$ cat src/rtl/frame_unpack_if.sv
// Handshake bundle for frame_unpack: serial bit input, byte output and status.
// The slave modport is the unpacker; the master modport is the surrounding logic.
interface frame_unpack_if #(
    parameter int unsigned SIZE_OUTPUT_BIT = 8
);
    logic                       i_data;
    logic                       i_valid_input;
    logic                       o_ready;
    logic [SIZE_OUTPUT_BIT-1:0] o_data;
    logic                       o_valid;
    logic                       i_ready_output;
    logic                       o_sof;
    logic                       o_eof;
    logic                       o_lock;
    logic [15:0]                o_frame_cnt;

    modport slave (
        input  i_data, i_valid_input, i_ready_output,
        output o_ready, o_data, o_valid, o_sof, o_eof, o_lock, o_frame_cnt
    );

    modport master (
        output i_data, i_valid_input, i_ready_output,
        input  o_ready, o_data, o_valid, o_sof, o_eof, o_lock, o_frame_cnt
    );
endinterface

$ cat src/rtl/frame_unpack.sv
// Serial frame receiver: sliding preamble correlator followed by MSB-first byte regrouping
// of a fixed-length payload, delivered over a single-entry valid/ready output register.
module frame_unpack #(
    parameter int unsigned               SIZE_BIT_PACK   = 1976,
    parameter int unsigned               SIZE_PREAMBLE   = 32,
    parameter logic [SIZE_PREAMBLE-1:0]  PREAMBLE        = 32'hCF80AA31,
    parameter int unsigned               SIZE_OUTPUT_BIT = 8,
    parameter int unsigned               MAX_ERR         = 0
) (
    input  logic            i_clk,
    input  logic            i_reset,
    frame_unpack_if.slave   bus
);
    localparam int unsigned LENGTH_PAYLOAD = (SIZE_BIT_PACK - SIZE_PREAMBLE) / SIZE_OUTPUT_BIT;
    localparam int unsigned CNT_W          = $clog2(SIZE_PREAMBLE + 1);
    localparam int unsigned BIT_W          = $clog2(SIZE_OUTPUT_BIT);
    localparam int unsigned BYTE_W         = $clog2(LENGTH_PAYLOAD);

    localparam logic [CNT_W-1:0]  FILL_FULL = CNT_W'(SIZE_PREAMBLE);
    localparam logic [CNT_W-1:0]  ERR_LIMIT = CNT_W'(MAX_ERR);
    localparam logic [BIT_W-1:0]  BIT_LAST  = BIT_W'(SIZE_OUTPUT_BIT - 1);
    localparam logic [BYTE_W-1:0] BYTE_LAST = BYTE_W'(LENGTH_PAYLOAD - 1);

    typedef enum logic {StSearch, StPayload} state_t;

    state_t                       r_state;
    logic [SIZE_PREAMBLE-1:0]     r_shift;
    logic [CNT_W-1:0]             r_fill;
    logic [SIZE_OUTPUT_BIT-2:0]   r_acc;
    logic [BIT_W-1:0]             r_bit_cnt;
    logic [BYTE_W-1:0]            r_byte_cnt;
    logic [SIZE_OUTPUT_BIT-1:0]   r_data;
    logic                         r_valid;
    logic                         r_sof;
    logic                         r_eof;
    logic [15:0]                  r_frame_cnt;

    logic                         w_ready;
    logic                         w_accept;
    logic                         w_deliver;
    logic [SIZE_PREAMBLE-1:0]     w_shift_nxt;
    logic [SIZE_PREAMBLE-1:0]     w_diff;
    logic [CNT_W-1:0]             w_fill_nxt;
    logic [CNT_W-1:0]             w_dist;
    logic                         w_hit;
    logic [SIZE_OUTPUT_BIT-1:0]   w_byte_nxt;

    // Search always accepts; in payload a bit is taken only if the output slot is free or draining.
    assign w_ready     = (r_state == StSearch) | ~r_valid | bus.i_ready_output;
    assign w_accept    = bus.i_valid_input & w_ready;
    assign w_deliver   = r_valid & bus.i_ready_output;
    assign w_shift_nxt = {r_shift[SIZE_PREAMBLE-2:0], bus.i_data};
    assign w_diff      = w_shift_nxt ^ PREAMBLE;
    assign w_fill_nxt  = (r_fill == FILL_FULL) ? FILL_FULL : r_fill + 1'b1;
    assign w_byte_nxt  = {r_acc, bus.i_data};

    always_comb begin
        w_dist = '0;
        for (int i = 0; i < SIZE_PREAMBLE; i++) begin
            w_dist = w_dist + CNT_W'(w_diff[i]);
        end
    end

    assign w_hit = (w_fill_nxt == FILL_FULL) && (w_dist <= ERR_LIMIT);

    always_ff @(posedge i_clk or negedge i_reset) begin
        if (!i_reset) begin
            r_state     <= StSearch;
            r_shift     <= '0;
            r_fill      <= '0;
            r_acc       <= '0;
            r_bit_cnt   <= '0;
            r_byte_cnt  <= '0;
            r_data      <= '0;
            r_valid     <= 1'b0;
            r_sof       <= 1'b0;
            r_eof       <= 1'b0;
            r_frame_cnt <= '0;
        end else begin
            // A byte completing on the same edge overrides this clear below.
            if (w_deliver) begin
                r_valid <= 1'b0;
                r_sof   <= 1'b0;
                r_eof   <= 1'b0;
            end
            unique case (r_state)
                StSearch: begin
                    if (w_accept) begin
                        r_shift <= w_shift_nxt;
                        r_fill  <= w_fill_nxt;
                        if (w_hit) begin
                            r_state    <= StPayload;
                            r_bit_cnt  <= '0;
                            r_byte_cnt <= '0;
                        end
                    end
                end
                StPayload: begin
                    if (w_accept) begin
                        r_acc     <= w_byte_nxt[SIZE_OUTPUT_BIT-2:0];
                        r_bit_cnt <= r_bit_cnt + 1'b1;
                        if (r_bit_cnt == BIT_LAST) begin
                            r_bit_cnt  <= '0;
                            r_data     <= w_byte_nxt;
                            r_valid    <= 1'b1;
                            r_sof      <= (r_byte_cnt == '0);
                            r_eof      <= (r_byte_cnt == BYTE_LAST);
                            r_byte_cnt <= r_byte_cnt + 1'b1;
                            // Next preamble must be built from fresh bits only.
                            if (r_byte_cnt == BYTE_LAST) begin
                                r_state     <= StSearch;
                                r_frame_cnt <= r_frame_cnt + 1'b1;
                                r_shift     <= '0;
                                r_fill      <= '0;
                                r_byte_cnt  <= '0;
                            end
                        end
                    end
                end
                default: r_state <= StSearch;
            endcase
        end
    end

    assign bus.o_ready     = w_ready;
    assign bus.o_data      = r_data;
    assign bus.o_valid     = r_valid;
    assign bus.o_sof       = r_sof;
    assign bus.o_eof       = r_eof;
    assign bus.o_lock      = (r_state == StPayload);
    assign bus.o_frame_cnt = r_frame_cnt;
endmodule
$ cat src/flat_wrapper.sv
// flat-port wrapper written by rule: the top's interface ports become plain ports
module frame_unpack_flat 
#(
    parameter int unsigned               SIZE_BIT_PACK   = 1976,
    parameter int unsigned               SIZE_PREAMBLE   = 32,
    parameter logic [SIZE_PREAMBLE-1:0]  PREAMBLE        = 32'hCF80AA31,
    parameter int unsigned               SIZE_OUTPUT_BIT = 8,
    parameter int unsigned               MAX_ERR         = 0
)
  (i_clk, i_reset, bus_i_data, bus_i_valid_input, bus_i_ready_output, bus_o_ready, bus_o_data, bus_o_valid, bus_o_sof, bus_o_eof, bus_o_lock, bus_o_frame_cnt);
  frame_unpack_if #(.SIZE_OUTPUT_BIT(SIZE_OUTPUT_BIT)) bus_i ();
  input  logic i_clk;
  input  logic i_reset;
  input wire logic [$bits(bus_i.i_data)-1:0] bus_i_data;
  input wire logic [$bits(bus_i.i_valid_input)-1:0] bus_i_valid_input;
  input wire logic [$bits(bus_i.i_ready_output)-1:0] bus_i_ready_output;
  output wire logic [$bits(bus_i.o_ready)-1:0] bus_o_ready;
  output wire logic [$bits(bus_i.o_data)-1:0] bus_o_data;
  output wire logic [$bits(bus_i.o_valid)-1:0] bus_o_valid;
  output wire logic [$bits(bus_i.o_sof)-1:0] bus_o_sof;
  output wire logic [$bits(bus_i.o_eof)-1:0] bus_o_eof;
  output wire logic [$bits(bus_i.o_lock)-1:0] bus_o_lock;
  output wire logic [$bits(bus_i.o_frame_cnt)-1:0] bus_o_frame_cnt;
  assign bus_i.i_data = bus_i_data;
  assign bus_i.i_valid_input = bus_i_valid_input;
  assign bus_i.i_ready_output = bus_i_ready_output;
  assign bus_o_ready = bus_i.o_ready;
  assign bus_o_data = bus_i.o_data;
  assign bus_o_valid = bus_i.o_valid;
  assign bus_o_sof = bus_i.o_sof;
  assign bus_o_eof = bus_i.o_eof;
  assign bus_o_lock = bus_i.o_lock;
  assign bus_o_frame_cnt = bus_i.o_frame_cnt;
  frame_unpack #(.SIZE_BIT_PACK(SIZE_BIT_PACK), .SIZE_PREAMBLE(SIZE_PREAMBLE), .PREAMBLE(PREAMBLE), .SIZE_OUTPUT_BIT(SIZE_OUTPUT_BIT), .MAX_ERR(MAX_ERR)) u_core (.i_clk(i_clk), .i_reset(i_reset), .bus(bus_i));
endmodule
$ cat config.mk
export PLATFORM = asap7
export DESIGN_NAME = frame_unpack_flat
export DESIGN_NICKNAME = d
export VERILOG_FILES = /design/src/rtl/frame_unpack_if.sv /design/src/rtl/frame_unpack.sv /design/src/flat_wrapper.sv
export SDC_FILE = /design/constraint.sdc
export NUM_CORES = 1
export LEC_CHECK = 0
export BUFFER_PORTS_ARGS = -buffer_cell BUFx2_ASAP7_75t_R
export CAP_MARGIN = 20
export CELL_PAD_IN_SITES_DETAIL_PLACEMENT = 0
export CELL_PAD_IN_SITES_GLOBAL_PLACEMENT = 1
export CORE_AREA = 1 1 15.9 16.1
export CORNER = BC
export CTS_CLUSTER_SIZE = 8
export DETAILED_ROUTE_END_ITERATION = 8
export DIE_AREA = 0 0 16.9 17.1
export PLACE_DENSITY = 0.54
export SLEW_MARGIN = 20
export SYNTH_ARGS = -nofsm -noshare
export SYNTH_HDL_FRONTEND = slang
export SYNTH_SLANG_ARGS = --single-unit
$ cat constraint.sdc
# times in ps, capacitances in fF
create_clock -name i_clk -period 1350 [get_ports i_clk]
set_input_delay 202.5 -clock i_clk [delete_from_list [all_inputs] [get_ports i_clk]]
set_output_delay 202.5 -clock i_clk [all_outputs]
set_load 1 [all_outputs]
$ cat asap7_excerpts/config.mk
# From asap7/config.mk (excerpt)
# A value set with ?= is a default, which the design's own settings replace.
export DONT_USE_CELLS          = *x1p*_ASAP7* *xp*_ASAP7*
export DONT_USE_CELLS          += SDF* ICG*
export IO_PLACER_H             ?= M4
export IO_PLACER_V             ?= M5
export MIN_ROUTING_LAYER       ?= M2
export MIN_CLK_ROUTING_LAYER   ?= M4
export MAX_ROUTING_LAYER       ?= M7
$ cat asap7_excerpts/tech.lef
# From asap7/lef/asap7_tech_1x_201209.lef (excerpt)
LAYER M1
  TYPE ROUTING ;
  DIRECTION VERTICAL ;
  PITCH 0.036 ;
  WIDTH 0.018 ;
END M1
LAYER M2
  TYPE ROUTING ;
  DIRECTION HORIZONTAL ;
  WIDTH 0.018 ;
  PITCH 0.045 0.036 ;
END M2
LAYER M3
  TYPE ROUTING ;
  DIRECTION VERTICAL ;
  PITCH 0.036 ;
  WIDTH 0.018 ;
END M3
LAYER M4
  TYPE ROUTING ;
  DIRECTION HORIZONTAL ;
  PITCH 0.048 ;
  WIDTH 0.024 ;
END M4
LAYER M5
  TYPE ROUTING ;
  DIRECTION VERTICAL ;
  PITCH 0.048 ;
  WIDTH 0.024 ;
END M5
LAYER M6
  TYPE ROUTING ;
  DIRECTION HORIZONTAL ;
  PITCH 0.064 ;
  WIDTH 0.032 ;
END M6
LAYER M7
  TYPE ROUTING ;
  DIRECTION VERTICAL ;
  PITCH 0.064 ;
  WIDTH 0.032 ;
  TYPE ROUTING ;
  DIRECTION VERTICAL ;
END M7
# From asap7/lef/asap7sc7p5t_28_R_1x_220121a.lef (excerpt)
SITE asap7sc7p5t
  CLASS CORE ;
  SIZE 0.054 BY 0.270 ;
END asap7sc7p5t
$ cat asap7_excerpts/setRC.tcl
# From asap7/setRC.tcl (excerpt)
# Resistance in kohm and capacitance in fF, per um of wire. Final timing uses extracted values instead.
set_layer_rc -layer M2 -resistance 4.62311E-02 -capacitance 1.84542E-01
set_layer_rc -layer M3 -resistance 3.63251E-02 -capacitance 1.53955E-01
set_layer_rc -layer M4 -resistance 2.03083E-02 -capacitance 1.89434E-01
set_layer_rc -layer M5 -resistance 1.93005E-02 -capacitance 1.71593E-01
set_layer_rc -layer M6 -resistance 1.18619E-02 -capacitance 1.76146E-01
set_layer_rc -layer M7 -resistance 1.25311E-02 -capacitance 1.47030E-01
set_wire_rc -signal -resistance 3.23151E-02 -capacitance 1.73323E-01
set_wire_rc -clock -resistance 5.13971E-02 -capacitance 1.44549E-01
$ cat asap7_excerpts/cells.lib
/* Parts of the Liberty data used for synthesis and timing (excerpt, values as in the source).
   Cells: for some kinds of gate, the type with the most total area after synthesis (run 1). Some
   cells of the worst setup path after synthesis (run 1) are included. Delay tables are given for
   some arcs of that path, cut to the rows and columns near its slews and loads. Of an arc's
   conditions, only those that set its delay on the path are kept. Units and nominal conditions, the
   same in each file, are given once. Everything else is left out. */
/* asap7/lib/NLDM/asap7sc7p5t_AO_RVT_FF_nldm_211120.lib.gz */
library (asap7sc7p5t_AO_RVT_FF_nldm_211120) {
  delay_model : table_lookup;
  capacitive_load_unit (1,ff);
  leakage_power_unit : "1pW";
  time_unit : "1ps";
  voltage_unit : "1V";
  input_threshold_pct_fall : 50;
  input_threshold_pct_rise : 50;
  nom_temperature : 0;
  nom_voltage : 0.77;
  output_threshold_pct_fall : 50;
  output_threshold_pct_rise : 50;
  slew_lower_threshold_pct_fall : 10;
  slew_lower_threshold_pct_rise : 10;
  slew_upper_threshold_pct_fall : 90;
  slew_upper_threshold_pct_rise : 90;
  operating_conditions (PVT_0P77V_0C) {
    process : 1;
    temperature : 0;
    voltage : 0.77;
  }
  cell (AO21x1_ASAP7_75t_R) {
    area : 0.08748;
    leakage_power () {
      value : 82.0151;
    }
    pin (Y) {
      direction : output;
      function : "(A1 * A2) + (B)";
      max_capacitance : 46.08;
    }
    pin (A1) {
      direction : input;
      capacitance : 0.620008;
      rise_capacitance : 0.620008;
      fall_capacitance : 0.611597;
    }
    pin (A2) {
      direction : input;
      capacitance : 0.634173;
      rise_capacitance : 0.634173;
      fall_capacitance : 0.634001;
    }
    pin (B) {
      direction : input;
      capacitance : 0.634463;
      rise_capacitance : 0.626818;
      fall_capacitance : 0.634463;
    }
  }
}
/* asap7/lib/NLDM/asap7sc7p5t_INVBUF_RVT_FF_nldm_220122.lib.gz */
library (asap7sc7p5t_INVBUF_RVT_FF_nldm_211120) {
  lu_table_template (delay_template_7x7_x1) {
    variable_1 : input_net_transition;
    variable_2 : total_output_net_capacitance;
  }
  cell (INVx1_ASAP7_75t_R) {
    area : 0.04374;
    leakage_power () {
      value : 32.6162;
    }
    pin (Y) {
      direction : output;
      function : "!A";
      max_capacitance : 46.08;
      timing () {
        related_pin : "A";
        timing_sense : negative_unate;
        timing_type : combinational;
        cell_fall (delay_template_7x7_x1) {
          index_1 ("10, 20, 40");
          index_2 ("0.72, 1.44, 2.88");
          values ( \
            "5.91043, 7.93671, 11.3697", \
            "7.4414, 10.1602, 14.3589", \
            "9.35102, 13.0167, 18.6943" \
          );
        }
      }
    }
    pin (A) {
      direction : input;
      capacitance : 0.683716;
      rise_capacitance : 0.683678;
      fall_capacitance : 0.683716;
    }
  }
}
/* asap7/lib/NLDM/asap7sc7p5t_OA_RVT_FF_nldm_211120.lib.gz */
library (asap7sc7p5t_OA_RVT_FF_nldm_211120) {
  lu_table_template (delay_template_7x7_x1) {
    variable_1 : input_net_transition;
    variable_2 : total_output_net_capacitance;
  }
  cell (OA31x2_ASAP7_75t_R) {
    area : 0.2187;
    pin (Y) {
      direction : output;
      function : "(A1 * B1) + (A2 * B1) + (A3 * B1)";
      max_capacitance : 92.16;
      timing () {
        related_pin : "A3";
        timing_sense : positive_unate;
        timing_type : combinational;
        cell_fall (delay_template_7x7_x1) {
          index_1 ("5, 10, 20, 40");
          index_2 ("2.88, 5.76, 11.52");
          values ( \
            "19.1138, 23.292, 30.5814", \
            "20.3607, 24.5489, 31.8443", \
            "23.0957, 27.2529, 34.5097", \
            "27.0126, 31.3087, 38.7722" \
          );
        }
      }
    }
    pin (A1) {
      direction : input;
      capacitance : 0.976859;
      rise_capacitance : 0.958731;
      fall_capacitance : 0.976859;
    }
    pin (A2) {
      direction : input;
      capacitance : 0.981166;
      rise_capacitance : 0.965254;
      fall_capacitance : 0.981166;
    }
    pin (A3) {
      direction : input;
      capacitance : 1.15869;
      rise_capacitance : 1.15869;
      fall_capacitance : 1.1571;
    }
    pin (B1) {
      direction : input;
      capacitance : 0.556164;
      rise_capacitance : 0.556164;
      fall_capacitance : 0.54864;
    }
  }
}
/* asap7/lib/NLDM/asap7sc7p5t_SIMPLE_RVT_FF_nldm_211120.lib.gz */
library (asap7sc7p5t_SIMPLE_RVT_FF_nldm_250407) {
  lu_table_template (delay_template_7x7) {
    variable_1 : input_net_transition;
    variable_2 : total_output_net_capacitance;
  }
  cell (AND3x1_ASAP7_75t_R) {
    area : 0.08748;
    cell_leakage_power : 64.4823;
    leakage_power () {
      value : 64.4823;
    }
    pin (Y) {
      direction : output;
      function : "(A * B * C)";
      max_capacitance : 46.08;
    }
    pin (A) {
      direction : input;
      capacitance : 0.653322;
      rise_capacitance : 0.652422;
      fall_capacitance : 0.653322;
    }
    pin (B) {
      direction : input;
      capacitance : 0.612447;
      rise_capacitance : 0.612447;
      fall_capacitance : 0.601276;
    }
    pin (C) {
      direction : input;
      capacitance : 0.645417;
      rise_capacitance : 0.645417;
      fall_capacitance : 0.633478;
    }
  }
  cell (FAx1_ASAP7_75t_R) {
    area : 0.20412;
    cell_leakage_power : 145.43;
    leakage_power () {
      value : 145.43;
    }
    pin (CON) {
      direction : output;
      function : "(!A * !B) + (!A * !CI) + (!B * !CI)";
      max_capacitance : 46.08;
      timing () {
        related_pin : "B";
        timing_sense : negative_unate;
        timing_type : combinational;
        when : "(!A * CI)";
        cell_rise (delay_template_7x7) {
          index_1 ("10, 20, 40");
          index_2 ("0.72, 1.44");
          values ( \
            "16.3148, 20.2073", \
            "19.2649, 23.1567", \
            "24.4961, 29.095" \
          );
        }
      }
    }
    pin (SN) {
      direction : output;
      function : "(A * B * !CI) + (A * !B * CI) + (!A * B * CI) + (!A * !B * !CI)";
      max_capacitance : 46.08;
    }
    pin (A) {
      direction : input;
      capacitance : 2.04328;
      rise_capacitance : 2.04328;
      fall_capacitance : 2.0414;
    }
    pin (B) {
      direction : input;
      capacitance : 2.24198;
      rise_capacitance : 2.23871;
      fall_capacitance : 2.24198;
    }
    pin (CI) {
      direction : input;
      capacitance : 1.65129;
      rise_capacitance : 1.64904;
      fall_capacitance : 1.65129;
    }
  }
  cell (OR3x1_ASAP7_75t_R) {
    area : 0.08748;
    pin (Y) {
      direction : output;
      function : "(A) + (B) + (C)";
      max_capacitance : 46.08;
      timing () {
        related_pin : "B";
        timing_sense : positive_unate;
        timing_type : combinational;
        cell_fall (delay_template_7x7) {
          index_1 ("10, 20, 40, 80");
          index_2 ("0.72, 1.44, 2.88, 5.76");
          values ( \
            "20.2748, 22.8326, 27.0857, 34.4821", \
            "22.4748, 25.0305, 29.2927, 36.6892", \
            "25.9875, 28.6273, 33.0291, 40.5594", \
            "31.447, 34.216, 38.7115, 46.3394" \
          );
        }
      }
    }
    pin (A) {
      direction : input;
      capacitance : 0.653695;
      rise_capacitance : 0.653695;
      fall_capacitance : 0.652467;
    }
    pin (B) {
      direction : input;
      capacitance : 0.613187;
      rise_capacitance : 0.60146;
      fall_capacitance : 0.613187;
    }
    pin (C) {
      direction : input;
      capacitance : 0.646268;
      rise_capacitance : 0.633163;
      fall_capacitance : 0.646268;
    }
  }
  cell (OR4x1_ASAP7_75t_R) {
    area : 0.10206;
    pin (Y) {
      direction : output;
      function : "(A) + (B) + (C) + (D)";
      max_capacitance : 46.08;
      timing () {
        related_pin : "B";
        timing_sense : positive_unate;
        timing_type : combinational;
        cell_fall (delay_template_7x7) {
          index_1 ("10, 20");
          index_2 ("0.72, 1.44, 2.88");
          values ( \
            "24.6858, 27.5613, 32.2623", \
            "26.8262, 29.6945, 34.3977" \
          );
        }
      }
    }
    pin (A) {
      direction : input;
      capacitance : 0.65693;
      rise_capacitance : 0.65693;
      fall_capacitance : 0.65538;
    }
    pin (B) {
      direction : input;
      capacitance : 0.613645;
      rise_capacitance : 0.602144;
      fall_capacitance : 0.613645;
    }
    pin (C) {
      direction : input;
      capacitance : 0.612334;
      rise_capacitance : 0.599666;
      fall_capacitance : 0.612334;
    }
    pin (D) {
      direction : input;
      capacitance : 0.630443;
      rise_capacitance : 0.61667;
      fall_capacitance : 0.630443;
    }
  }
  cell (XOR2x2_ASAP7_75t_R) {
    area : 0.16038;
    pin (Y) {
      direction : output;
      function : "(A * !B) + (!A * B)";
      max_capacitance : 92.16;
      timing () {
        related_pin : "A";
        timing_sense : positive_unate;
        timing_type : combinational;
        when : "!B";
        cell_fall (delay_template_7x7) {
          index_1 ("10, 20, 40");
          index_2 ("1.44, 2.88");
          values ( \
            "20.2846, 22.86", \
            "23.4707, 26.0325", \
            "28.8609, 31.5017" \
          );
        }
      }
    }
    pin (A) {
      direction : input;
      capacitance : 0.995826;
      rise_capacitance : 0.918719;
      fall_capacitance : 0.995826;
    }
    pin (B) {
      direction : input;
      capacitance : 1.08174;
      rise_capacitance : 1.08174;
      fall_capacitance : 1.0752;
    }
  }
}
/* asap7/lib/NLDM/asap7sc7p5t_SEQ_RVT_FF_nldm_220123.lib */
library (asap7sc7p5t_SEQ_RVT_FF_nldm_220123) {
  cell (DFFASRHQNx1_ASAP7_75t_R) {
    area : 0.37908;
    leakage_power () {
      value : 190.671;
    }
    pin (QN) {
      direction : output;
      function : "IQN";
      max_capacitance : 46.08;
    }
    pin (CLK) {
      direction : input;
      capacitance : 0.503152;
      rise_capacitance : 0.503152;
      fall_capacitance : 0.502958;
    }
    pin (D) {
      direction : input;
      capacitance : 0.623429;
      rise_capacitance : 0.623429;
      fall_capacitance : 0.620511;
    }
    pin (RESETN) {
      direction : input;
      capacitance : 0.802909;
      rise_capacitance : 0.802909;
      fall_capacitance : 0.800303;
    }
    pin (SETN) {
      direction : input;
      capacitance : 1.16446;
      rise_capacitance : 1.16211;
      fall_capacitance : 1.16446;
    }
    ff (IQN,IQNN) {
      clear : "!SETN";
      clocked_on : "CLK";
      next_state : "!D";
      preset : "!RESETN";
    }
  }
}
After elaboration in Yosys (flattened, before gate mapping):

Cells that the tools add are included.
W data, S select, Z words.

* output and inout port bits: 29
* word-level logic and storage cells: 111
* input port bits: 5
* register bits after elaboration: 83

* $add $sub $neg: 35
* magnitude comparators: 1
* reductions and logical operators: 8
* equal/unequal tests: 9
* mux-type cells: 40
* bitwise operators: 7

Operators with widths (count)
* $add A6 B1 Y6: 29
* $mux W31: 4
* $pmux W31 S2: 1
* $mux W8: 5
* $mux W6: 5
* $mux W1: 17
* $add A16 B1 Y16 const B: 1
* $pmux W8 S2: 1
* $not A14 Y14: 1
* $eq A6 B6 Y1 const B: 2
* $mux W3: 4
* $pmux W6 S2: 1
* $reduce_and A4 Y1: 3
* $add A8 B1 Y8 const B: 1
* $eq A8 B8 Y1 const B: 1
* $logic_not A8 Y1: 1
* $add A6 B1 Y6 const B: 1
* $le A6 B1 Y1 const B: 1
* $ne A2 B2 Y1 const B: 3
* $pmux W3 S2: 1
* $reduce_and A3 Y1: 2
* $ne A2 B1 Y1 const B: 2
* $add A2 B1 Y3: 1
* $add A3 B1 Y3 const B: 1
* other kinds (8): 11

Depth between registers and ports, before layout:

Gate-level depths: netlist (run 1).

* depth in word-level cells: 37
* gate-level depth with buffers: 16

Least setup slack after synthesis (run 1):

OpenSTA, ideal clock, no wires.

* path type: input -> register
* start: in bus_i_data
* end: reg u_core.r_byte_cnt[5]
* data required time: 1344.1 ps
* arrival time: 637.2 ps
* stages on the path: 16
* setup slack: 706.9 ps
* path buffers: 0
* cells stage by stage: INVx1 > FAx1 > FAx1 > FAx1 > INVx1 > FAx1 > XOR2x2 > FAx1 > INVx1 > FAx1 > INVx1 > OR4x1 > OR5x1 > OA31x2 > OR3x1 > OA211x2

* word-level cells in the longest chain between the ends: 36

Ends and longest elaborated chain
* start: declaration: line flat_wrapper.sv:14 `input wire logic [$bits(bus_i.i_data)-1:0] bus_i_data;`
* $not A14 Y14 (no source line)
* $add A1 B1 Y2: line frame_unpack.sv:60 `w_dist = w_dist + CNT_W'(w_diff[i]);`
* $add A2 B1 Y3: line frame_unpack.sv:60
* $add A6 B1 Y6 (29 in series): line frame_unpack.sv:60
* $le A6 B1 Y1: line frame_unpack.sv:64 `assign w_hit = (w_fill_nxt == FILL_FULL) && (w_dist <= ERR_LIMIT);`
* $logic_and A1 B1 Y1: line frame_unpack.sv:64
* $ne A2 B1 Y1 (no source line)
* $reduce_and A4 Y1 (no source line)
* end signal: assignment: line frame_unpack.sv:108 `r_byte_cnt <= r_byte_cnt + 1'b1;`
* end: declaration: line frame_unpack.sv:31 `logic [BYTE_W-1:0] r_byte_cnt;`

Every way passes these cells.
A chain may end at the register's enable or synchronous reset.

Worst setup path after layout (run 1):

Same ends and word-level chain as after synthesis.

Cells and area after synthesis (run 1), for the excerpt's cell types:

Cells by type
* DFFASRHQNx1: count 83, area 31.464 µm²
* AO21x1: count 44, area 3.849 µm²
* INVx1: count 88, area 3.849 µm²
* AND3x1: count 41, area 3.587 µm²
* FAx1: count 17, area 3.470 µm²
* OR3x1: count 18, area 1.575 µm²
* OR4x1: count 11, area 1.123 µm²
* XOR2x2: count 2, area 0.321 µm²
* OA31x2: count 1, area 0.219 µm²
* other types (21): count 145, area 15.790 µm²
* all cells: count 450, area 65.246 µm²

Worst setup path after synthesis (run 1), arc by arc:

OpenSTA, ideal clock, no wires.

* path type: input -> register
* input arrival: 202.5 ps

Arcs
* INVx1: timing arc A->Y, edges fall->rise, input transition 0.0 ps, fanout 1, load 2.04 fF, cell delay 7.1 ps
* FAx1: timing arc A->SN, edges rise->fall, input transition 13.0 ps, fanout 1, load 2.04 fF, cell delay 45.6 ps
* FAx1: timing arc A->SN, edges fall->fall, input transition 36.5 ps, fanout 1, load 2.04 fF, cell delay 50.9 ps
* FAx1: timing arc A->CON, edges fall->rise, input transition 41.2 ps, fanout 1, load 0.68 fF, cell delay 21.6 ps
* INVx1: timing arc A->Y, edges rise->fall, input transition 30.5 ps, fanout 1, load 2.04 fF, cell delay 13.7 ps
* FAx1: timing arc A->SN, edges fall->fall, input transition 16.9 ps, fanout 2, load 1.54 fF, cell delay 40.2 ps
* XOR2x2: timing arc A->Y, edges fall->fall, input transition 33.9 ps, fanout 1, load 2.24 fF, cell delay 28.7 ps
* FAx1: timing arc B->CON, edges fall->rise, input transition 11.2 ps, fanout 2, load 1.30 fF, cell delay 19.8 ps
* FAx1: timing arc CON->SN, edges rise->fall, input transition 34.3 ps, fanout 1, load 0.68 fF, cell delay 12.8 ps
* INVx1: timing arc A->Y, edges fall->rise, input transition 25.3 ps, fanout 1, load 2.24 fF, cell delay 15.3 ps
* FAx1: timing arc B->SN, edges rise->rise, input transition 19.3 ps, fanout 2, load 1.30 fF, cell delay 35.4 ps
* INVx1: timing arc A->Y, edges rise->fall, input transition 35.5 ps, fanout 1, load 0.61 fF, cell delay 8.4 ps
* OR4x1: timing arc B->Y, edges fall->fall, input transition 10.6 ps, fanout 1, load 0.52 fF, cell delay 24.0 ps
* OR5x1: timing arc B->Y, edges fall->fall, input transition 8.9 ps, fanout 1, load 1.16 fF, cell delay 30.3 ps
* OA31x2: timing arc A3->Y, edges fall->fall, input transition 13.8 ps, fanout 8, load 7.02 fF, cell delay 27.2 ps
* OR3x1: timing arc B->Y, edges fall->fall, input transition 23.2 ps, fanout 2, load 1.53 fF, cell delay 25.9 ps
* OA211x2: timing arc C->Y, edges fall->fall, input transition 12.7 ps, fanout 1, load 0.62 fF, cell delay 27.9 ps

* arrival time: 637.2 ps
* data required time: 1344.1 ps
* setup slack: 706.9 ps

==> impl_metrics.toml, run 1 <==
[synthesis]
synth_seq_cells = 83
syn_area_per_cell_um2 = 0.145
synth_fa_ha_area_share_pct = 5.32
ys_types = 30
synthXorXnorAreaFrac_pct = 4.94
synth-simple-area-share_pct = 17.3
synth_comb_area_leader = "simple AND/OR/NAND/NOR gates"
synth_warnings = 1
synthFlopType = "DFFASRHQNx1"
ys_seq_area_share_pct = 48.2
syn_inst = 450
synth_compound_area_share_pct = 16.4
synthesis.area_um2 = 65.2
synthArstFlopShare_pct = 100

[sta]
hold_violations = 0
setup_tns_ps = 0
worst_pin_slew_ps = 223
layout_min_cycle_time_ps = 641
fmax_ghz = 1.56
slew_viol_final = 0
relSlewSlack_pct = 30.3
rsz0062_at_grt = "false"
finClkSkew_ps = 3.68
holdWs_ps = 40.7
period_share_pct = 47.5
setup_viol = 0
layout_setup_ws_ps = 709

[finish]
final_cell_mix = "INVx1 (88), DFFASRHQNx1 (83), TIEHIx1 (83), AO21x1 (44), AND3x1 (41)"
nNetsFinal = 583
diodes = 0
area_delta_synth_final_pct = 15.8
mostFrequentLayoutCell = "INVx1"
drive_above_1_share_pct = 20.1
instances_no_fill = 676
fin_area_um2 = 75.5

[placed_design]
gp_congestion = 0.553
pre_cts_slack_ps = 658
placed_cells = 659
dp_hpwl_um = 879
postPlaceCellArea_um2 = 73.3
place.port_buffers = 33

[clock_tree]
ctsResizeCount = 0
clock_sinks = 83
cts_tree = "built"
htreeDepth = 3
cts-root-buf = "BUFx4"
cts_setup_buffers = 0
clkTransAtPathRegs_ps = 19
cts_hold_buffers = 0
cts_buffers = 9
worstSkewPairLatency_ps = 49
clockBufferDepth = 2

[global_route]
grt_pass1_wl_um = 2050
grt_max_degree = 69
grt_usage_pct = 5.49
grt_pass1_vias = 4061
grt.overflow.total = 0

[floorplan]
die_h_um = 17.1
die_x_um = 16.9
fp.dieArea_um2 = 289
core_um2 = 221
ios = 34
start_util_pct = 29.6
fp-row-count = 55

[route]
vias_per_cell = 6.36
drt-wirelength-per-cell_um = 1.89
drtIter0Drc = 73
wl_m4_um = 64
wl_m3_um = 631
drt_wl_total_um = 1280
drc = 0
drtPass1Iterations = 4
ant_nets = 0
routed-via-count = 4297
m2_length_um = 549

[setup_path]
cp-startpoint = "bus_i_data"
worstReg2RegEnd = "u_core.r_byte_cnt[5]"
path_max_fanout = 8
required_ps = 1394
end_kind = "flip-flop"
r2r_slack_ps = 827
reg2reg_depth = 16
critPathLaunchType = "primary input"
critical_path_class = "primary input to flip-flop"
cp.arrival_ps = 685
reg2reg_from = "u_core.r_shift[0]"
cp-endpoint = "u_core.r_byte_cnt[5]"

[power_and_ir_drop]
pwr-share-seq_pct = 33.2
combPwrFrac_pct = 42.1
worst_ir_drop_vdd_v = 0.000979
leakage_nw = 38.0
p_int_uw = 157
power.density_nw_per_um2 = 3530
power_switching_uw = 110
clkPwrFrac_pct = 24.7
swShare_pct = 41.1

[hold_path]
hp-class = "flip-flop to flip-flop"

[job]
max_cap_viol_count = 0

[outcome]
status = "finished clean"
layer usage:
| layer | GRT usage [%] | part of all wire, % | up-vias |
|---|---|---|---|
| M3 | 10.7 | 49 | 144 |
| M1 | - | - | 1579 |
| M6 | 0 | 0 | 0 |
| M7 | 0 | 0 | - |
| M5 | 1.56 | 2.4 | 0 |
| M2 | 13.1 | 43 | 2536 |
| M4 | 1.56 | 5.0 | 38 |
logic make-up after synthesis:
group / after synthesis
other: 1
adder cells (fa/ha/maj): 17
AO/OA/AOI/OAI: 100
AND/OR/NAND/NOR: 124
flip-flops: 83
buffers and inverters: 105
XOR/XNOR: 20
synth_stat cells (2+ instances only):
master / n / share of area [%]
AOI21x1: 9 / 1.6
BUFx2: 17 / 1.9
AND2x2: 14 / 1.9
AND3x1: 41 / 5.5
OA21x2: 14 / 2.2
OR5x1: 4 / 0.72
OAI21x1: 17 / 3.0
AO21x1: 44 / 5.9
OA211x2: 7 / 1.3
AND5x1: 2 / 0.36
AND4x1: 6 / 0.94
NAND2x1: 16 / 2.1
OR4x1: 11 / 1.7
AOI22x1: 2 / 0.45
FAx1: 17 / 5.3
NOR2x1: 6 / 0.80
XOR2x2: 2 / 0.49
DFFASRHQNx1: 83 / 48
OR2x2: 6 / 0.80
OR3x1: 18 / 2.4
XNOR2x2: 17 / 4.2
INVx1: 88 / 5.9
AO22x1: 2 / 0.40
final cells by class:
class | count | area (um^2)
inverter | 88 | 3.85
fill | 1090 | 145
timing repair buffer | 35 | 2.81
tie | 83 | 3.63
clock inverter | 4 | 0.365
clock buffer | 12 | 1.56
sequential | 83 | 31.5
tap | 110 | 3.21
multi-input combinational | 261 | 28.6
worst min-delay path by stage:
| stage | start | endpoint | cells past startpoint |
|---|---|---|---|
| floorplan | u_core.r_bit_cnt[2] | u_core.r_bit_cnt[2] | 1 |
| finish | u_core.r_acc[6] | u_core.r_acc[6] | 1 |
| global placement | u_core.r_bit_cnt[2] | u_core.r_bit_cnt[2] | 1 |
| detailed placement | u_core.r_acc[6] | u_core.r_acc[6] | 1 |
| CTS | u_core.r_acc[6] | u_core.r_acc[6] | 1 |
| global route | u_core.r_acc[6] | u_core.r_acc[6] | 1 |
worst max-delay path, cell delays in order:
cell	delay, ps
BUFx2	14
INVx1	11
FAx1	49
FAx1	54
FAx1	23
INVx1	15
FAx1	44
XOR2x2	31
FAx1	34
INVx1	16
FAx1	38
INVx1	9
OR4x1	25
OR5x1	31
OA31x2	29
OR3x1	28
OA211x2	29
registers in the layout (all words and copies together) (netlist names):
signal and flops:
u_core.bus.o_eof 1, u_core.r_acc 7, u_core.r_byte_cnt 8, u_core.r_shift 31
u_core.bus.o_data 8, u_core.bus.o_frame_cnt 16, u_core.r_fill 6, u_core.bus.o_sof 1
u_core.bus.o_lock 1, u_core.bus.o_valid 1, u_core.r_bit_cnt 3
through the flow:
stage | power (mW) | utilization [%]
3_3_place_gp | 0.201 | 33.2
5_1_grt | 0.278 | 34.3
3_5_place_dp | 0.203 | 33.2
6_report | 0.267 | 34.3
4_1_cts | 0.269 | 34.1
2_1_floorplan | 0.191 | -
power groups by stage:
stage                     clock [mW]  sequential [mW]  combinational (mW)
final                         0.0660           0.0885               0.112
after global routing          0.0704           0.0892               0.119
after CTS                     0.0679           0.0886               0.113
after detailed placement           0           0.0907               0.112
after global placement             0           0.0906               0.110
after floorplan                    0           0.0883               0.102
Note: power is estimated with default switching activity, not from simulation.
==> run 2: changes to the inputs <==
Settings changed: PLACE_DENSITY 0.54 to 0.56.
Clock period 1350 ps to 570 ps, I/O delays scaled along.
==> run 2 against run 1 <==
Register-to-register slack worse by 770 ps. Critical path type unchanged. Total power rose by 130%. First-iteration DRC count up 55%. Global-route usage grew 0.091 points. Die area unchanged. Highest routed layer unchanged. Count of clock-buffer cells in the layout did not move. Flip-flop and latch count stayed put.
==> impl_metrics.toml, run 2 (synthesis results as in run 1) <==
[outcome]
status = "finished clean"

[placed_design]
postPlaceCellArea_um2 = 73.4
pre_cts_slack_ps = -2.44
dp_hpwl_um = 909
place.port_buffers = 33
gp_congestion = 0.553

[sta]
slew_viol_final = 0
hold_violations = 0
layout_setup_ws_ps = 48.5
worst_pin_slew_ps = 209
period_share_pct = 91.5
finClkSkew_ps = 4.46
layout_min_cycle_time_ps = 521
fmax_ghz = 1.92
relSlewSlack_pct = 34.5
setup_viol = 0
rsz0062_at_grt = "false"

[finish]
final_cell_mix = "INVx1 (88), DFFASRHQNx1 (83), TIEHIx1 (83), AO21x1 (44), AND3x1 (41)"
fillers = 1110
fin_area_um2 = 75.2
mostFrequentLayoutCell = "INVx1"
nNetsFinal = 583
seqCellArea_um2 = 31.5
multi_input_area_um2 = 28.6
top_register = "u_core.r_shift"
drive_above_1_share_pct = 20.1
largest_reg_flops = 31
area_delta_synth_final_pct = 15.3
diodes = 0

[setup_path]
cp_slowest_stage_delay_ps = 54
critPathLaunchType = "primary input"
cp-startpoint = "bus_i_data"
critPathSlowestCell = "FAx1"
end_kind = "flip-flop"
worstReg2RegEnd = "u_core.r_byte_cnt[5]"
path_depth = 17
path_buf_inv = 5
path_max_fanout = 8
cp.arrival_ps = 566
required_ps = 614
cp-endpoint = "u_core.r_byte_cnt[5]"
critical_path_class = "primary input to flip-flop"
path_common_cell = "FAx1"
cp_top_family = "adder cells"
reg2reg_depth = 16
crit_path_cell_trace = "BUFx2 -> INVx1 -> FAx1 -> FAx1 -> FAx1 -> INVx1 -> FAx1 -> XOR2x2 -> FAx1 -> INVx1 -> FAx1 -> INVx1 -> OR4x1 -> OR5x1 -> OA31x2 -> OR3x1 -> OA211x2"
r2r_slack_ps = 52
reg2reg_from = "u_core.r_shift[0]"

[global_route]
grt.overflow.total = 0
grt_pass1_vias = 4048
grt_max_degree = 46
grt_pass1_wl_um = 2080
grt_usage_pct = 5.58

[route]
drt-wirelength-per-cell_um = 1.89
drtIter0Drc = 113
routed-via-count = 4227
vias_per_cell = 6.25
drc = 0
drtPass1Iterations = 3
ant_nets = 0
drt_wl_total_um = 1280

[floorplan]
start_util_pct = 29.6
die_x_um = 16.9
core_um2 = 221
fp-row-count = 55
ios = 34
die_h_um = 17.1
fp.dieArea_um2 = 289

[clock_tree]
clockBufferDepth = 2
clkTransAtPathRegs_ps = 20
cts-root-buf = "BUFx4"
cts_buffers = 9
cts_setup_buffers = 0
ctsResizeCount = 0
htreeDepth = 3
cts_tree = "built"
cts_hold_buffers = 0
clock_sinks = 83
worstSkewPairLatency_ps = 50

[power_and_ir_drop]
leakage_nw = 37.7
worst_ir_drop_vdd_v = 0.00224
power.density_nw_per_um2 = 8300

[hold_path]
hp-class = "flip-flop to flip-flop"
min_path_cells = 1

[job]
max_cap_viol_count = 0
run 2: cell count changes in the layout (fill, tap and decap cells not counted):
cell and delta:
BUFx16f -1, BUFx8 -1, BUFx3 +1, BUFx2 +1
run 2: area by class of cell:
type                    instances  area share (%)
clock inverters                 4           0.485
inverters                      88            5.12
repair buffers                 35            3.43
flip-flops and latches         83            41.8
clock buffers                  12            1.94
multi-input cells             261            38.1
well taps                     110            4.27
tie cells                      83            4.83
run 2: per-stage QoR:
stage / setup TNS, ps / hold slack, ps / cells / power, mW / util [%]
6_report: 0 / 41.5 / 676 / 0.624 / 34.1
3_5_place_dp: -2.44 / 41.3 / 660 / 0.479 / 33.3
2_1_floorplan: 0 / 39.2 / 532 / 0.451 / -
4_1_cts: 0 / 41.4 / 676 / 0.629 / 34.1
5_1_grt: 0 / 43.6 / 676 / 0.651 / 34.1
3_3_place_gp: 0 / 40.7 / 660 / 0.476 / 33.3
run 2: power breakdown:
part | internal, mW | switching [mW]
Sequential | 0.188 | 0.0217
Combinational | 0.110 | 0.155
Clock | 0.0684 | 0.0822
Total | 0.366 | 0.258
run 2: how the worst min path moves through the flow:
stage / from / endpoint
6_report: u_core.r_acc[6] / u_core.r_acc[6]
5_1_grt: u_core.r_acc[6] / u_core.r_acc[6]
4_1_cts: u_core.r_acc[6] / u_core.r_acc[6]
3_5_place_dp: u_core.r_acc[6] / u_core.r_acc[6]
3_3_place_gp: u_core.r_bit_cnt[2] / u_core.r_bit_cnt[2]
2_1_floorplan: u_core.r_bit_cnt[2] / u_core.r_bit_cnt[2]
run 2: per-layer routing:
metal	track usage (%)	wire [um]
M2	13.1	535
M3	11.1	640
M4	1.43	72
M5	1.76	28
M6	0	0
M7	0	0
run 2: worst reg2reg max path, stage by stage, from the launching register on:
cell	delay, ps
DFFASRHQNx1	41
INVx1	17
FAx1	51
FAx1	54
FAx1	23
INVx1	15
FAx1	44
XOR2x2	31
FAx1	35
INVx1	16
FAx1	39
INVx1	9
OR4x1	25
OR5x1	31
OA31x2	28
OR3x1	29
OA211x2	28
==> run 3: changes to the inputs <==
Settings changed: CORE_AREA 1 1 15.9 16.1 to 1 1 17.3 17.5, DIE_AREA 0 0 16.9 17.1 to 0 0 18.3 18.5, PLACE_DENSITY 0.56 to 0.49.
==> run 3 against run 2 <==
Non-clock buffer count unchanged. Highest routed layer unchanged. Critical endpoint unchanged. Die area grew 17%. Register-to-register slack worse by 3 ps. Largest cell class unchanged. Global-route usage fell by 0.78 points. Clock skew up 0.13 ps. Critical path depth stayed put.
==> impl_metrics.toml, run 3 (synthesis results as in run 1) <==
[placed_design]
place.port_buffers = 33
dp_hpwl_um = 935
placed_cells = 670
gp_congestion = 0.539
postPlaceCellArea_um2 = 73.7

[clock_tree]
cts-root-buf = "BUFx4"
cts_setup_buffers = 0
cts_buffers = 9
htreeDepth = 3
clockBufferDepth = 2
ctsResizeCount = 0
clock_sinks = 83
worstSkewPairLatency_ps = 50
cts_hold_buffers = 0
cts_tree = "built"
clkTransAtPathRegs_ps = 22

[power_and_ir_drop]
worst_ir_drop_vdd_v = 0.00262
power.density_nw_per_um2 = 8170
power_switching_uw = 263
leakage_nw = 37.6
combPwrFrac_pct = 42.7
finalPower_uw = 619
p_int_uw = 356
pwr-share-seq_pct = 33.8
clkPwrFrac_pct = 23.5
swShare_pct = 42.5

[setup_path]
cp-startpoint = "bus_i_data"
r2r_slack_ps = 49
reg2reg_from = "u_core.r_shift[0]"
critical_path_class = "primary input to flip-flop"
worstReg2RegEnd = "u_core.r_byte_cnt[5]"
reg2reg_depth = 16
required_ps = 614
end_kind = "flip-flop"
cp.arrival_ps = 569
cp-endpoint = "u_core.r_byte_cnt[5]"
path_max_fanout = 8
critPathLaunchType = "primary input"

[finish]
largest_reg_flops = 31
multi_input_area_um2 = 28.6
fillers = 1259
final_cell_mix = "INVx1 (88), DFFASRHQNx1 (83), TIEHIx1 (83), AO21x1 (44), AND3x1 (41)"
utilization_pct = 28.8
nNetsFinal = 583
diodes = 0
fin_area_um2 = 75.8
mostFrequentLayoutCell = "INVx1"
seqCellArea_um2 = 31.5
instances_no_fill = 686
area_delta_synth_final_pct = 16.2
top_register = "u_core.r_shift"
drive_above_1_share_pct = 20.1

[floorplan]
start_util_pct = 24.8
fp-row-count = 60
die_x_um = 18.3
ios = 34
core_um2 = 263
fp.dieArea_um2 = 339
die_h_um = 18.5

[route]
drtIter0Drc = 98
drt-wirelength-per-cell_um = 1.90
routed-via-count = 4298
ant_nets = 0
drc = 0
vias_per_cell = 6.27
drt_wl_total_um = 1300
drtPass1Iterations = 3

[sta]
finClkSkew_ps = 4.59
layout_min_cycle_time_ps = 525
relSlewSlack_pct = 33.9
setup_viol = 0
slew_viol_final = 0
rsz0062_at_grt = "false"
period_share_pct = 92.1
holdWs_ps = 41.3
fmax_ghz = 1.90
worst_pin_slew_ps = 212
hold_violations = 0

[global_route]
grt.overflow.total = 0
grt_max_degree = 44
grt_usage_pct = 4.79
grt_pass1_wl_um = 2090
grt_pass1_vias = 3981

[hold_path]
hp-class = "flip-flop to flip-flop"
hp-start = "u_core.r_acc[6]"

[outcome]
status = "finished clean"

[job]
max_cap_viol_count = 0
-- run 3: worst min path at each step --
stage / end / slack, ps / cells after the start
after floorplan: u_core.r_bit_cnt[2] / 39 / 1
after global placement: u_core.r_bit_cnt[2] / 40 / 1
after detailed placement: u_core.r_bit_cnt[2] / 41 / 1
after CTS: u_core.r_bit_cnt[2] / 41 / 1
after global routing: u_core.r_acc[6] / 43 / 1
final: u_core.r_acc[6] / 41 / 1
-- run 3: worst max-delay path, cell delays in order --
cell	delay, ps
BUFx2	15
INVx1	11
FAx1	48
FAx1	54
FAx1	23
INVx1	15
FAx1	44
XOR2x2	31
FAx1	34
INVx1	16
FAx1	38
INVx1	9
OR4x1	25
OR5x1	32
OA31x2	29
OR3x1	28
OA211x2	29
-- run 3: power groups by stage --
| stage | clock, mW | combinational [mW] | sequential, mW |
|---|---|---|---|
| final | 0.145 | 0.265 | 0.209 |
| after detailed placement | 0 | 0.266 | 0.215 |
| after global placement | 0 | 0.263 | 0.215 |
| after CTS | 0.150 | 0.267 | 0.210 |
| after global routing | 0.156 | 0.280 | 0.211 |
| after floorplan | 0 | 0.242 | 0.209 |
-- run 3: routing by layer --
| metal | GRT usage, % | routed length (um) |
|---|---|---|
| M3 | 9.10 | 628 |
| M7 | 0 | 0 |
| M6 | 0 | 0 |
| M5 | 1.19 | 22 |
| M2 | 11.8 | 577 |
| M4 | 1.40 | 71 |
-- run 3: area by class of cell --
| type | instances | share of cell area [%] |
|---|---|---|
| clock buffers | 11 | 1.62 |
| well taps | 120 | 4.62 |
| multi-input cells | 261 | 37.8 |
| flip-flops and latches | 83 | 41.5 |
| tie cells | 83 | 4.79 |
| repair buffers | 35 | 3.40 |
| inverters | 88 | 5.08 |
| clock inverters | 5 | 1.21 |
-- run 3: stage by stage --
step | worst slack (ps) | TNS, ps
finish | 45.0 | 0
global placement | 0.403 | 0
global route | 28.1 | 0
floorplan | 43.9 | 0
CTS | 45.0 | 0
detailed placement | -6.50 | -6.50
